--- src/rtl/pc_fetch_seq_pkg.sv ---
// Shared types and constants for the PC fetch sequencer and its helpers.
package pc_fetch_seq_pkg;

    typedef enum logic [1:0] {
        S_IDLE,
        S_FETCH,
        S_ISSUE,
        S_HALT
    } state_e;

    typedef logic [31:0] word_addr_t;

    localparam logic [1:0] ERR_NONE     = 2'b00;
    localparam logic [1:0] ERR_MISALIGN = 2'b01;
    localparam logic [1:0] ERR_TIMEOUT  = 2'b10;

    // Wide enough for any timeout in 1..255.
    localparam int unsigned CTR_W = 8;

    function automatic logic is_word_aligned(input word_addr_t addr);
        return addr[1:0] == 2'b00;
    endfunction

endpackage

--- src/rtl/fetch_timeout_ctr.sv ---
// Loadable up-counter with synchronous clear and a terminal-count flag.
module fetch_timeout_ctr #(
    parameter int unsigned WIDTH      = 8,
    parameter int unsigned TERM_COUNT = 15
) (
    input  logic             clk_i,
    input  logic             rst_i,
    input  logic             clr_i,
    input  logic             load_i,
    input  logic [WIDTH-1:0] load_val_i,
    input  logic             inc_i,
    output logic [WIDTH-1:0] cnt_o,
    output logic             tc_o
);

    logic [WIDTH-1:0] cnt_q, cnt_d;

    // Clear dominates load, load dominates increment.
    always_comb begin
        cnt_d = cnt_q;
        if (clr_i) begin
            cnt_d = '0;
        end else if (load_i) begin
            cnt_d = load_val_i;
        end else if (inc_i) begin
            cnt_d = cnt_q + WIDTH'(1);
        end
    end

    always_ff @(posedge clk_i or posedge rst_i) begin
        if (rst_i) begin
            cnt_q <= '0;
        end else begin
            cnt_q <= cnt_d;
        end
    end

    assign cnt_o = cnt_q;
    assign tc_o  = (cnt_q == WIDTH'(TERM_COUNT));

endmodule

--- src/rtl/pc_fetch_seq.sv ---
// Front-end sequencer: owns the PC, fetches over req/ack, issues to the core, retires on done.
module pc_fetch_seq
    import pc_fetch_seq_pkg::*;
#(
    parameter logic [31:0] RESET_PC = 32'h0000_0000,
    parameter int unsigned TIMEOUT  = 16,
    parameter int unsigned CNT_W    = 32
) (
    input  logic             clk_i,
    input  logic             rst_i,
    output logic [31:0]      pc_o,
    input  logic [31:0]      npc_i,
    input  logic             core_done_i,
    output logic [31:0]      instr_o,
    output logic             instr_valid_o,
    output logic             imem_req_o,
    output logic [31:0]      imem_addr_o,
    input  logic             imem_ack_i,
    input  logic [31:0]      imem_rdata_i,
    output logic [CNT_W-1:0] retired_o,
    output logic             halted_o,
    output logic [1:0]       err_code_o
);

    state_e           state_q, state_d;
    word_addr_t       pc_q, pc_d;
    logic [31:0]      instr_q, instr_d;
    logic [CNT_W-1:0] retired_q, retired_d;
    logic [1:0]       err_q, err_d;

    logic             ctr_clr, ctr_inc, ctr_tc;
    logic [CTR_W-1:0] ctr_cnt;

    fetch_timeout_ctr #(
        .WIDTH      (CTR_W),
        .TERM_COUNT (TIMEOUT - 1)
    ) u_timeout_ctr (
        .clk_i      (clk_i),
        .rst_i      (rst_i),
        .clr_i      (ctr_clr),
        .load_i     (1'b0),
        .load_val_i ('0),
        .inc_i      (ctr_inc),
        .cnt_o      (ctr_cnt),
        .tc_o       (ctr_tc)
    );

    always_comb begin
        state_d   = state_q;
        pc_d      = pc_q;
        instr_d   = instr_q;
        retired_d = retired_q;
        err_d     = err_q;
        ctr_clr   = 1'b0;
        ctr_inc   = 1'b0;

        unique case (state_q)
            S_IDLE: begin
                state_d = S_FETCH;
            end
            S_FETCH: begin
                // An ack on the terminal cycle still wins over the timeout.
                if (imem_ack_i) begin
                    instr_d = imem_rdata_i;
                    ctr_clr = 1'b1;
                    state_d = S_ISSUE;
                end else if (ctr_tc) begin
                    err_d   = ERR_TIMEOUT;
                    ctr_clr = 1'b1;
                    state_d = S_HALT;
                end else begin
                    ctr_inc = 1'b1;
                end
            end
            S_ISSUE: begin
                if (core_done_i) begin
                    if (is_word_aligned(npc_i)) begin
                        pc_d      = npc_i;
                        retired_d = retired_q + CNT_W'(1);
                        state_d   = S_FETCH;
                    end else begin
                        err_d   = ERR_MISALIGN;
                        state_d = S_HALT;
                    end
                end
            end
            S_HALT: begin
                state_d = S_HALT;
            end
            default: begin
                state_d = S_HALT;
            end
        endcase
    end

    always_ff @(posedge clk_i or posedge rst_i) begin
        if (rst_i) begin
            state_q   <= S_IDLE;
            pc_q      <= RESET_PC;
            instr_q   <= '0;
            retired_q <= '0;
            err_q     <= ERR_NONE;
        end else begin
            state_q   <= state_d;
            pc_q      <= pc_d;
            instr_q   <= instr_d;
            retired_q <= retired_d;
            err_q     <= err_d;
        end
    end

    // Control outputs decode from the state register only, so none depend on inputs.
    assign imem_req_o    = (state_q == S_FETCH);
    assign instr_valid_o = (state_q == S_ISSUE);
    assign halted_o      = (state_q == S_HALT);
    assign imem_addr_o   = pc_q;
    assign pc_o          = pc_q;
    assign instr_o       = instr_q;
    assign retired_o     = retired_q;
    assign err_code_o    = err_q;

endmodule

--- config.mk ---
export PLATFORM = asap7
export DESIGN_NAME = pc_fetch_seq
export DESIGN_NICKNAME = d
export VERILOG_FILES = /design/src/rtl/pc_fetch_seq_pkg.sv /design/src/rtl/fetch_timeout_ctr.sv /design/src/rtl/pc_fetch_seq.sv
export SDC_FILE = /design/constraint.sdc
export NUM_CORES = 1
export LEC_CHECK = 0
export BUFFER_PORTS_ARGS = -buffer_cell BUFx2_ASAP7_75t_R
export CAP_MARGIN = 20
export CELL_PAD_IN_SITES_DETAIL_PLACEMENT = 1
export CELL_PAD_IN_SITES_GLOBAL_PLACEMENT = 1
export CORE_ASPECT_RATIO = 1.75
export CORE_UTILIZATION = 41
export CORNER = BC
export DETAILED_ROUTE_END_ITERATION = 12
export MAX_ROUTING_LAYER = M5
export PLACE_DENSITY = 0.93
export RECOVER_POWER = 50
export SLEW_MARGIN = 30
export SYNTH_ARGS = -nofsm -noshare
export SYNTH_HDL_FRONTEND = slang
export SYNTH_HIERARCHICAL = 1
export SYNTH_MINIMUM_KEEP_SIZE = 0
export SYNTH_SLANG_ARGS = --single-unit
--- constraint.sdc ---
# times in ps, capacitances in fF
create_clock -name clk_i -period 272 [get_ports clk_i]
set_clock_uncertainty 15 [all_clocks]
set_input_delay 68 -clock clk_i [delete_from_list [all_inputs] [get_ports clk_i]]
set_output_delay 68 -clock clk_i [all_outputs]
set_load 10 [all_outputs]
==> results.md, run 1 <==
- The reported net switching power is 0.000390 W.
- Measured in cells, the most critical reg-to-reg path has a length of 5.
- For this run the aggregate overflow at the end of global routing stands at 0.
- The count of hold-fix buffers inserted at cts is 0.
- The floorplan step defined a core boundary enclosing 188 µm².
- The number of vias after detailed routing is 5588.
- Summed over all cells, the static leakage comes to 56.5 nW.
- The number of detailed-route iterations in the first pass is 3.
- CTS placed an instance of BUFx4_ASAP7_75t_R at the clock tree root.
- The worst path uses 95.5% of the clock period.
- In this run the tightest slew margin relative to its limit is 34.4%.
- The post-CTS setup repair buffer count is 0.
- In this run the critical register-to-register path is launched from state_q[1].
- STA classifies the critical path startpoint as a flip-flop.
- The number of antenna diodes is 0.
- Combinational logic is responsible for 22.4% of the overall power.
- The Yosys warning count is 33.
- Setup repair after global routing left no endpoint under its margin.
- The filler cells instantiated in the layout total 1376.
- Detailed placement ended at an HPWL of 1.54 mm.
- The total placed cells including tap cells is 962.
- The setup slack of the most critical reg-to-reg path is 25 ps.
- The worst setup path is of the reg2out kind.
- In the detailed route, the total length drawn on M3 is 1.00 mm.
- Counting the buffers created by CTS gives 9.
- The mean area per synthesized cell is 0.144 µm².
- The clock-pin slew of the registers on the worst-case setup and hold paths is 24 ps.
- The maximum clock frequency is 3850 MHz.
- The floorplan die area is 252 µm².
- The worst setup path is captured at a primary output.
- The synthesized instance count is 544.
- The last weighted congestion value of the routability-driven placer is 0.588.
- In this run switching power makes up 35.6% of total power.
- The number of buffers inserted by port buffering is 200.
- The final core area utilization is 54.1%.
- Sequential cells account for 47.4% of the total power.
- The transition time at the pin with the least slew margin is 210 ps.
- The count of antenna-violating nets left after detailed routing is 0.
- In this run the critical register-to-register path is captured at retired_o[6].
- The register cell area after layout is 40.9 µm².
- Of the total power, the clock network draws 30.2%.
- The via count of the first global-routing pass came to 5718.
- The total clock sinks is 108.
- For this run, design rule violations remaining after detail routing come to 0.
- The cell row count is 67.
- The overall fraction of global-route tracks in use is 11.9%.
- The worst-case IR drop observed on VDD is 4300 µV.
- The global-route wire length before repair is 2.91 mm.
- The worst slack at placement is 0.253 ps.
- For this design the ratio of total power to cell area is 10800 nW/µm².
- The routed length on M2 is 569 µm.
- Setup violations remaining at the end of the flow were counted as 0.
- The wire length after detailed routing is 1.88 mm.
- The starting density of the core is 41.7%.
- In this run the number of H-tree levels came out at 3.
- The chip height is 20.3 µm.
- The fraction of final layout cells with drive strength greater than 1 is 43.0%.
- The CTS tree is done.
- The number of gates resized after CTS was 0.
- The minimum clock period after layout is 260 ps.
- The source-to-sink clock delay at the later pin of the worst-skew pair is 52 ps.
- Detailed routing placed a total of 150 µm of wire on M4.
- Across the run, the number of max-cap violations was 0.
- The data arrival time at the worst-slack endpoint is 177 ps.
- The critical-path maximum fanout is 4.
- The most critical setup path has its startpoint at state_q[1].
- The final count of hold timing violations was 0.
- The count of nets after finishing is 907.
- The run finished with clean final reports.
- In the post-route analysis, the smallest setup slack over all paths is 12.2 ps.
- The violation count after the first detailed-route iteration is 90.
- In this run the cell area of the synthesized design comes to 78.2 µm².
- Entering global routing, the biggest net connects 64 pins.
- The vias per cell is 5.71.
- The path class of the tightest hold or removal check is in2reg.
- The chip width is 12.4 µm.
- The destination of the critical timing path is instr_valid_o.
- The finished layout holds 978 standard cells, fillers aside.
- The clock passes through at most 2 buffers.
- The internal power is 0.000705 W.
- The area growth from synthesis to final layout is 29.8%.
- After detailed routing, the average wire length per cell comes to 1.93 µm.
- In the final layout, the multi-input gates occupy 28.5 µm².
- The total count of max-transition violations in the final report is 0.
- 201 I/O pins were placed.
- The final total negative setup slack is 0 ps.
- STA puts the critical path data required time at 189 ps.
## metal layers
metal  GRT usage (%)  part of all wire [%]  vias to the layer above
M7                 -                     0                        -
M6                 -                     0                        0
M5              5.18                   8.7                        0
M4              2.55                   8.0                      137
M3              20.2                    53                      327
M2              16.4                    30                     2995
M1                 -                     -                     2129
## metrics by stage
step	total power, W	cell area [µm²]	hold WS, ps
global placement	0.000778	99.8	23.4
detailed placement	0.000781	99.8	23.8
global route	0.00113	101	6.70
CTS	0.00110	102	8.16
floorplan	0.000721	83.3	22.0
finish	0.00110	101	10.2
## worst min path at each step
stage | start | slack [ps] | endpoint | depth (start not counted)
2_1_floorplan | err_code_o[1] | 22 | err_code_o[1] | 1
3_3_place_gp | err_code_o[1] | 23 | err_code_o[1] | 1
3_5_place_dp | err_code_o[1] | 24 | err_code_o[1] | 1
4_1_cts | imem_ack_i | 8 | state_q[0] | 2
5_1_grt | imem_ack_i | 7 | state_q[0] | 2
6_report | imem_ack_i | 10 | state_q[0] | 2
## cell type report
| cell class | instances | share of cell area [%] |
|---|---|---|
| well taps | 134 | 3.85 |
| clock buffers | 12 | 1.28 |
| clock inverters | 4 | 0.575 |
| tie cells | 120 | 5.18 |
| repair buffers | 216 | 15.7 |
| flip-flops and latches | 108 | 40.4 |
| inverters | 112 | 4.90 |
| multi-input cells | 272 | 28.1 |
## state kept, by name, indices dropped and copies added, names as in the netlist
| register | flops |
|---|---|
| retired_o | 32 |
| imem_addr_o | 32 |
| instr_o | 32 |
| err_code_o | 2 |
| state_q | 2 |
| u_timeout_ctr/cnt_o | 8 |
## power by group through the flow
stage	registers (W)	clock network [W]	logic, W
CTS	0.000519	0.000334	0.000247
global placement	0.000534	0	0.000244
global route	0.000522	0.000349	0.000255
detailed placement	0.000534	0	0.000247
floorplan	0.000536	0	0.000185
finish	0.000520	0.000331	0.000246
## cells in the final DEF, fill, tap and decap left out, drive strengths merged
master     instances
NOR2               9
NAND2             63
AND5               2
OR5                9
AOI21              3
TIELO             12
AND2               9
AOI22              1
OA211              2
CKINVDC            1
AND3               9
INV              115
XNOR2             35
BUF              228
DFFASRHQN        108
OAI21              3
OR4               19
OA21              65
AO21               5
TIEHI            108
OR2               11
OR3               24
AND4               3
## worst max-delay path, cell delays in order, from the launching register on
cell and delay, ps:
DFFASRHQNx1_ASAP7_75t_R 55, INVx1_ASAP7_75t_R 20, AND2x2_ASAP7_75t_R 22, BUFx2_ASAP7_75t_R 27
Power figures use the tool's default switching activity.
==> inputs of run 2 (changes only) <==
--- a/config.mk
+++ b/config.mk
@@ -12,6 +12,7 @@
 export CORE_ASPECT_RATIO = 1.75
 export CORE_UTILIZATION = 41
 export CORNER = BC
+export CTS_BUF_LIST = BUFx2_ASAP7_75t_R
 export DETAILED_ROUTE_END_ITERATION = 12
 export MAX_ROUTING_LAYER = M5
 export PLACE_DENSITY = 0.93
==> results.md, run 2 (synthesized netlist as in run 1, its figures left out) <==
- STA classifies the critical path endpoint as a primary output.
- The vias per cell is 5.74 (+0.39%).
- The number of standard cells in the layout, taps in and fillers out was 980 (+0.20%).
- The final period utilization is 96.8% (+1.3 points).
- The global-route wire length before repair is 2.90 mm (-0.62%).
- The number of max-cap violations came to 0 (unchanged).
- The critical-path maximum fanout came to 4 (unchanged).
- The first element of the critical path is state_q[1].
- The count of nets after finishing came to 909 (+0.22%).
- The total count of max-transition violations in the final report is 0 (unchanged).
- The number of detailed-route iterations in the first pass was 3 (unchanged).
- The transition time at the pin with the least slew margin came to 205 ps (-4.49 ps).
- The leading cell type in the layout, fill and taps excluded is BUFx2_ASAP7_75t_R.
- The final design instance area without fill is 101 µm² (-0.27%).
- The depth of the CTS H-tree is 3 (unchanged).
- The worst reg-to-reg path cell count came to 5 (unchanged).
- The worst vdd rail ir drop is 4130 µV (-4.0%).
- The total placed cells including tap cells came to 962 (unchanged).
- The maximum clock frequency is 3800 MHz (-1.4%).
- The post-route DRC violation count came to 0 (unchanged).
- The detailed placer's ending HPWL is 1.54 mm (unchanged).
- The count of antenna-violating nets left after detailed routing is 0 (unchanged).
- The class of the most critical setup path is reg2out.
- The number of buffers created by CTS is 9 (unchanged).
- The tightest slew margin relative to the limit is 35.8% (+1.4 points).
- The total clock sinks is 108 (unchanged).
- The wire length after detailed routing is 1.88 mm (-0.32%).
- The minimum setup slack in the final design is 8.60 ps (-3.60 ps).
- The worst slack at placement is 0.253 ps (unchanged).
- The final total negative setup slack is 0 ps (unchanged).
- The maximum clock path buffer count is 2 (unchanged).
- The wire length per cell after detailed routing is 1.92 µm (-0.52%).
- The number of vias after detailed routing came to 5621 (+0.59%).
- The buffering stage count on the worst path with inverters included is 2 (unchanged).
- Clock tree synthesis selected as its root buffer the cell BUFx2_ASAP7_75t_R.
- The source-to-sink clock delay at the later pin of the worst-skew pair is 54 ps (+2 ps).
- The required time of the worst setup path is 189 ps (about the same).
- The number of primary I/O pins is 201 (unchanged).
- The data arrival time at the worst-slack endpoint is 180 ps (+4 ps).
- TritonCTS built the clock tree.
- The leakage power is 56.1 nW (-0.60%).
- The via count of the first global-routing pass is 5696 (-0.38%).
- The final count of hold timing violations is 0 (unchanged).
- The number of buffers inserted by port buffering is 200 (unchanged).
- The number of antenna diodes was 0 (unchanged).
- The library cells used most frequently in the layout, excluding fill and tap cells, are BUFx2_ASAP7_75t_R, DFFASRHQNx1_ASAP7_75t_R, TIEHIx1_ASAP7_75t_R.
- The family with the most delay on the worst path is flip-flops.
- The cell type of the slowest stage on the worst timing path is DFFASRHQNx1_ASAP7_75t_R.
- The minimum clock period after layout is 263 ps (+3.60 ps).
- The area of placed instances is 99.8 µm² (unchanged).
- Setup repair after global routing left no endpoint under its margin.
- The chip height is 20.3 µm (unchanged).
- The overall fraction of global-route tracks in use came to 11.9% (-0.041 points).
- The minimum hold slack came to 3.27 ps (-6.89 ps).
- The violation count after the first detailed-route iteration is 114 (+27%).
- The starting density of the core is 41.7% (unchanged).
- The aggregate global routing overflow came to 0 (unchanged).
- The last weighted congestion value of the routability-driven placer is 0.588 (unchanged).
- The area growth from synthesis to final layout is 29.4%.
- The power density of the placed cells is 10300 nW/µm² (-5.1%).
- The floorplan die area is 252 µm² (unchanged).
- The cell row count was 67 (unchanged).
- The reg-to-reg startpoint is state_q[1].
- The maximum number of pins on one net before global-route repair is 64 (unchanged).
- Walking the worst path, the cells encountered are INVx1 -> AND2x2 -> BUFx2.
- The largest incremental delay on the critical path is 57 ps (about the same).
- The setup slack of the most critical reg-to-reg path was 21 ps (-4 ps).
- The fraction of final layout cells with drive strength greater than 1 was 43.1% (+0.13 points).
- STA classifies the critical path startpoint as a flip-flop.
- The worst hold path belongs to the class in2async.
- The worst flop-to-flop path endpoint is instr_o[27].
- The flow ran to the end, and the final reports show no timing, DRC or antenna violations.
- The area of the core is 188 µm² (unchanged).
- The chip width is 12.4 µm (unchanged).
- The clock-pin slew of the registers on the worst-case setup and hold paths is 39 ps (+16 ps).
- The total setup violations reported at the end of the flow is 0 (unchanged).
==> run 2: cell count changes in the layout (fill, tap and decap cells not counted), sizes merged <==
cell	delta
BUF	+1
INV	+1
==> run 2: how the worst max path moves through the flow <==
stage | endpoint | slack [ps] | cells after the start
2_1_floorplan | err_code_o[0] | 5 | 1
3_3_place_gp | retired_o[6] | 3 | 7
3_5_place_dp | retired_o[6] | 0.3 | 7
4_1_cts | instr_valid_o | 4 | 3
5_1_grt | instr_valid_o | 0.4 | 3
6_report | instr_valid_o | 9 | 3
==> run 2: worst register-to-register path, stage by stage, from the launching register on <==
cell                     delay [ps]
DFFASRHQNx1_ASAP7_75t_R          56
INVx1_ASAP7_75t_R                17
OR3x2_ASAP7_75t_R                28
BUFx3_ASAP7_75t_R                46
NAND2x1_ASAP7_75t_R              55
OA21x2_ASAP7_75t_R               19
==> run 2: metrics by stage <==
step | power, W | util (%)
5_1_grt | 0.00107 | 53.9
6_report | 0.00104 | 53.9
3_5_place_dp | 0.000781 | 53.2
2_1_floorplan | 0.000721 | -
3_3_place_gp | 0.000778 | 53.2
4_1_cts | 0.00104 | 54.0
==> run 2: timing repair <==
| action | CTS | global route |
|---|---|---|
| hold buffers | 0 | 1 |
| gates resized for setup | 0 | 0 |
| setup endpoints to repair | 0 | 1 |
| setup buffers | 0 | 1 |
| hold endpoints to repair | 0 | 1 |
==> run 2: metal layers <==
layer	global-route usage [%]	wire, µm	vias up	share of wire, %
M5	5.18	160	0	8.5
M2	16.4	570	3040	30
M1	-	-	2134	-
M4	2.61	148	127	7.9
M6	-	0	0	0
M7	-	0	-	0
M3	20.0	999	320	53
==> run 2: layout make-up <==
| type | count | area (µm²) |
|---|---|---|
| Fill cell | 1380 | 86.4 |
| Sequential cell | 108 | 40.9 |
| Multi-Input combinational cell | 272 | 28.5 |
| Timing Repair Buffer | 218 | 16.1 |
| Tie cell | 120 | 5.25 |
| Inverter | 112 | 4.97 |
| Tap cell | 134 | 3.91 |
| Clock buffer | 11 | 0.802 |
| Clock inverter | 5 | 0.642 |
==> run 2: where the power goes <==
part | leakage [nW] | internal [W] | switching (W) | total, W
Clock | 0.801 | 0.0000679 | 0.000204 | 0.000272
Combinational | 42.3 | 0.0000846 | 0.000161 | 0.000246
Sequential | 13.0 | 0.000497 | 0.0000235 | 0.000520
==> inputs of run 3 (changes only) <==
--- a/config.mk
+++ b/config.mk
@@ -16,7 +16,7 @@
 export DETAILED_ROUTE_END_ITERATION = 12
 export MAX_ROUTING_LAYER = M5
 export PLACE_DENSITY = 0.93
-export RECOVER_POWER = 50
+export RECOVER_POWER = 25
 export SLEW_MARGIN = 30
 export SYNTH_ARGS = -nofsm -noshare
 export SYNTH_HDL_FRONTEND = slang
==> results.md, run 3 (synthesized netlist as in run 1, its figures left out) <==
- The run finished with clean final reports.
- In this run the worst hold path is classified as in2async.
- The fraction of power spent switching nets is 37.4% (about the same).
- The number of buffers inserted by port buffering came to 200 (unchanged).
- The final period utilization is 97.1% (+0.23 points).
- The transition time at the pin with the least slew margin is 205 ps (+0.0490 ps).
- The part of the power in combinational logic is 23.7% (about the same).
- The starting density of the core is 41.7% (unchanged).
- The total count of max-transition violations in the final report came to 0 (unchanged).
- The last weighted congestion value of the routability-driven placer came to 0.588 (unchanged).
- The cell row count is 67 (unchanged).
- The minimum clock period after layout was 264 ps (+0.616 ps).
- The depth of the CTS H-tree is 3 (unchanged).
- The global-route wire length before repair is 2.90 mm (unchanged).
- The worst reg-to-reg path cell count was 5 (unchanged).
- The setup slack of the most critical reg-to-reg path is 27 ps (+6 ps).
- The number of max-cap violations was 0 (unchanged).
- The vias per cell is 5.75 (+0.18%).
- The final count of hold timing violations is 0 (unchanged).
- The wire length after detailed routing was 1.88 mm (about the same).
- The detailed placer's ending HPWL came to 1.54 mm (unchanged).
- The total clock sinks is 108 (unchanged).
- The most critical setup path has its startpoint at state_q[1].
- The source-to-sink clock delay at the later pin of the worst-skew pair is 54 ps (about the same).
- The number of antenna diodes is 0 (unchanged).
- STA classifies the critical path endpoint as a primary output.
- The clock-pin slew of the registers on the worst-case setup and hold paths came to 40 ps (about the same).
- The count of nets after finishing came to 909 (unchanged).
- The total setup violations reported at the end of the flow came to 0 (unchanged).
- The leakage power came to 56.4 nW (+0.55%).
- The number of vias after detailed routing is 5631 (+0.18%).
- The floorplan die area was 252 µm² (unchanged).
- The number of buffers created by CTS is 9 (unchanged).
- The number of fillers in the final layout is 1381 (+0.072%).
- The minimum hold slack is 3.10 ps (-0.169 ps).
- Setup repair after global routing left no endpoint under its margin.
- The setup path with the least slack is of type reg2out.
- The violation count after the first detailed-route iteration was 116 (+1.8%).
- The clock network fraction of total power is 26.2% (about the same).
- The chip height came to 20.3 µm (unchanged).
- The worst flop-to-flop path endpoint is retired_o[30].
- The critical-path maximum fanout is 4 (unchanged).
- Relative to the synthesized area, the layout overhead comes to 29.5%.
- The maximum clock frequency is 3790 MHz (-0.23%).
- The required time of the worst setup path came to 189 ps (about the same).
- The clock tree root driver cell is BUFx2_ASAP7_75t_R.
- The count of antenna-violating nets left after detailed routing is 0 (unchanged).
- The aggregate global routing overflow is 0 (unchanged).
- The maximum number of pins on one net before global-route repair is 64 (unchanged).
- In this run the critical register-to-register path is launched from retired_o[0].
- The final total negative setup slack is 0 ps (unchanged).
- The fraction of final layout cells with drive strength greater than 1 is 43.3% (+0.12 points).
- The worst vdd rail ir drop was 4130 µV (about the same).
- The number of primary I/O pins is 201 (unchanged).
- The number of detailed-route iterations in the first pass is 3 (unchanged).
- The post-route DRC violation count is 0 (unchanged).
- The data arrival time at the worst-slack endpoint is 181 ps (about the same).
- The chip width came to 12.4 µm (unchanged).
- The maximum clock path buffer count is 2 (unchanged).
- The part of the total power dissipated in sequential elements is 50.1% (about the same).
- The overall fraction of global-route tracks in use was 11.9% (unchanged).
- The wire length per cell after detailed routing is 1.92 µm (about the same).
- The area of the core is 188 µm² (unchanged).
- The worst slack at placement is 0.253 ps (unchanged).
- Leaving out fill and tap cells, the most frequent cell in the layout is BUFx2_ASAP7_75t_R.
- The internal power is 0.000649 W (about the same).
- STA classifies the critical path startpoint as a flip-flop.
- The library cells used most frequently in the layout, excluding fill and tap cells, are BUFx2_ASAP7_75t_R, DFFASRHQNx1_ASAP7_75t_R, TIEHIx1_ASAP7_75t_R.
- The power density of the placed cells was 10200 nW/µm² (about the same).
- The tightest slew margin relative to the limit is 35.8% (about the same).
- The minimum setup slack in the final design is 7.98 ps (-0.616 ps).
- The reported net switching power is 0.000388 W (about the same).
- The via count of the first global-routing pass came to 5696 (unchanged).
- TritonCTS built the clock tree.
run 3: changes by cell type in the layout (fill, tap and decap cells not counted):
| cell | delta |
|---|---|
| BUFx3_ASAP7_75t_R | +1 |
| OR4x2_ASAP7_75t_R | +1 |
| BUFx2_ASAP7_75t_R | -2 |
| BUFx6f_ASAP7_75t_R | +1 |
| OR4x1_ASAP7_75t_R | -1 |
run 3: power groups by stage:
stage / Clock [W] / Combinational, W / Sequential [W]
floorplan: 0 / 0.000185 / 0.000536
global placement: 0 / 0.000244 / 0.000534
detailed placement: 0 / 0.000247 / 0.000534
CTS: 0.000277 / 0.000247 / 0.000520
global route: 0.000292 / 0.000255 / 0.000522
finish: 0.000272 / 0.000246 / 0.000520
run 3: area by class of cell:
class / count / area, µm² / area share (%)
Timing Repair Buffer: 218 / 16.2 / 16.0
Tap cell: 134 / 3.91 / 3.86
Inverter: 112 / 4.97 / 4.91
Tie cell: 120 / 5.25 / 5.18
Multi-Input combinational cell: 272 / 28.5 / 28.2
Sequential cell: 108 / 40.9 / 40.4
Clock buffer: 11 / 0.802 / 0.792
Clock inverter: 5 / 0.642 / 0.634
run 3: worst max-delay path by stage:
stage,slack (ps),depth (start not counted),endpoint
floorplan,5,1,err_code_o[0]
global placement,3,7,retired_o[6]
detailed placement,0.3,7,retired_o[6]
CTS,4,3,instr_valid_o
global route,0.5,3,instr_valid_o
finish,8,3,instr_valid_o
run 3: metrics by stage:
stage	util (%)	instances	cell area (µm²)	total power (W)
2_1_floorplan	-	661	83.3	0.000721
3_3_place_gp	53.2	962	99.8	0.000778
3_5_place_dp	53.2	962	99.8	0.000781
4_1_cts	54.0	978	101	0.00104
5_1_grt	54.0	980	101	0.00107
6_report	54.0	980	101	0.00104
run 3: critical path: stages (launching register included):
cell and delay, ps:
DFFASRHQNx1_ASAP7_75t_R 57, INVx1_ASAP7_75t_R 19, AND2x2_ASAP7_75t_R 22, BUFx2_ASAP7_75t_R 27
run 3: what timing repair did:
action,CTS,global route
hold endpoints to repair,0,1
hold buffers,0,1
gates resized for setup,0,0
setup endpoints to repair,0,1
setup buffers,0,1
run 3: layer usage:
layer / up-vias / track usage [%] / part of all wire [%] / routed length (µm)
M2: 3048 / 16.4 / 30 / 569
M7: - / - / 0 / 0
M4: 127 / 2.61 / 7.9 / 148
M1: 2134 / - / - / -
M6: 0 / - / 0 / 0
M3: 322 / 20.0 / 53 / 998
M5: 0 / 5.18 / 8.5 / 160
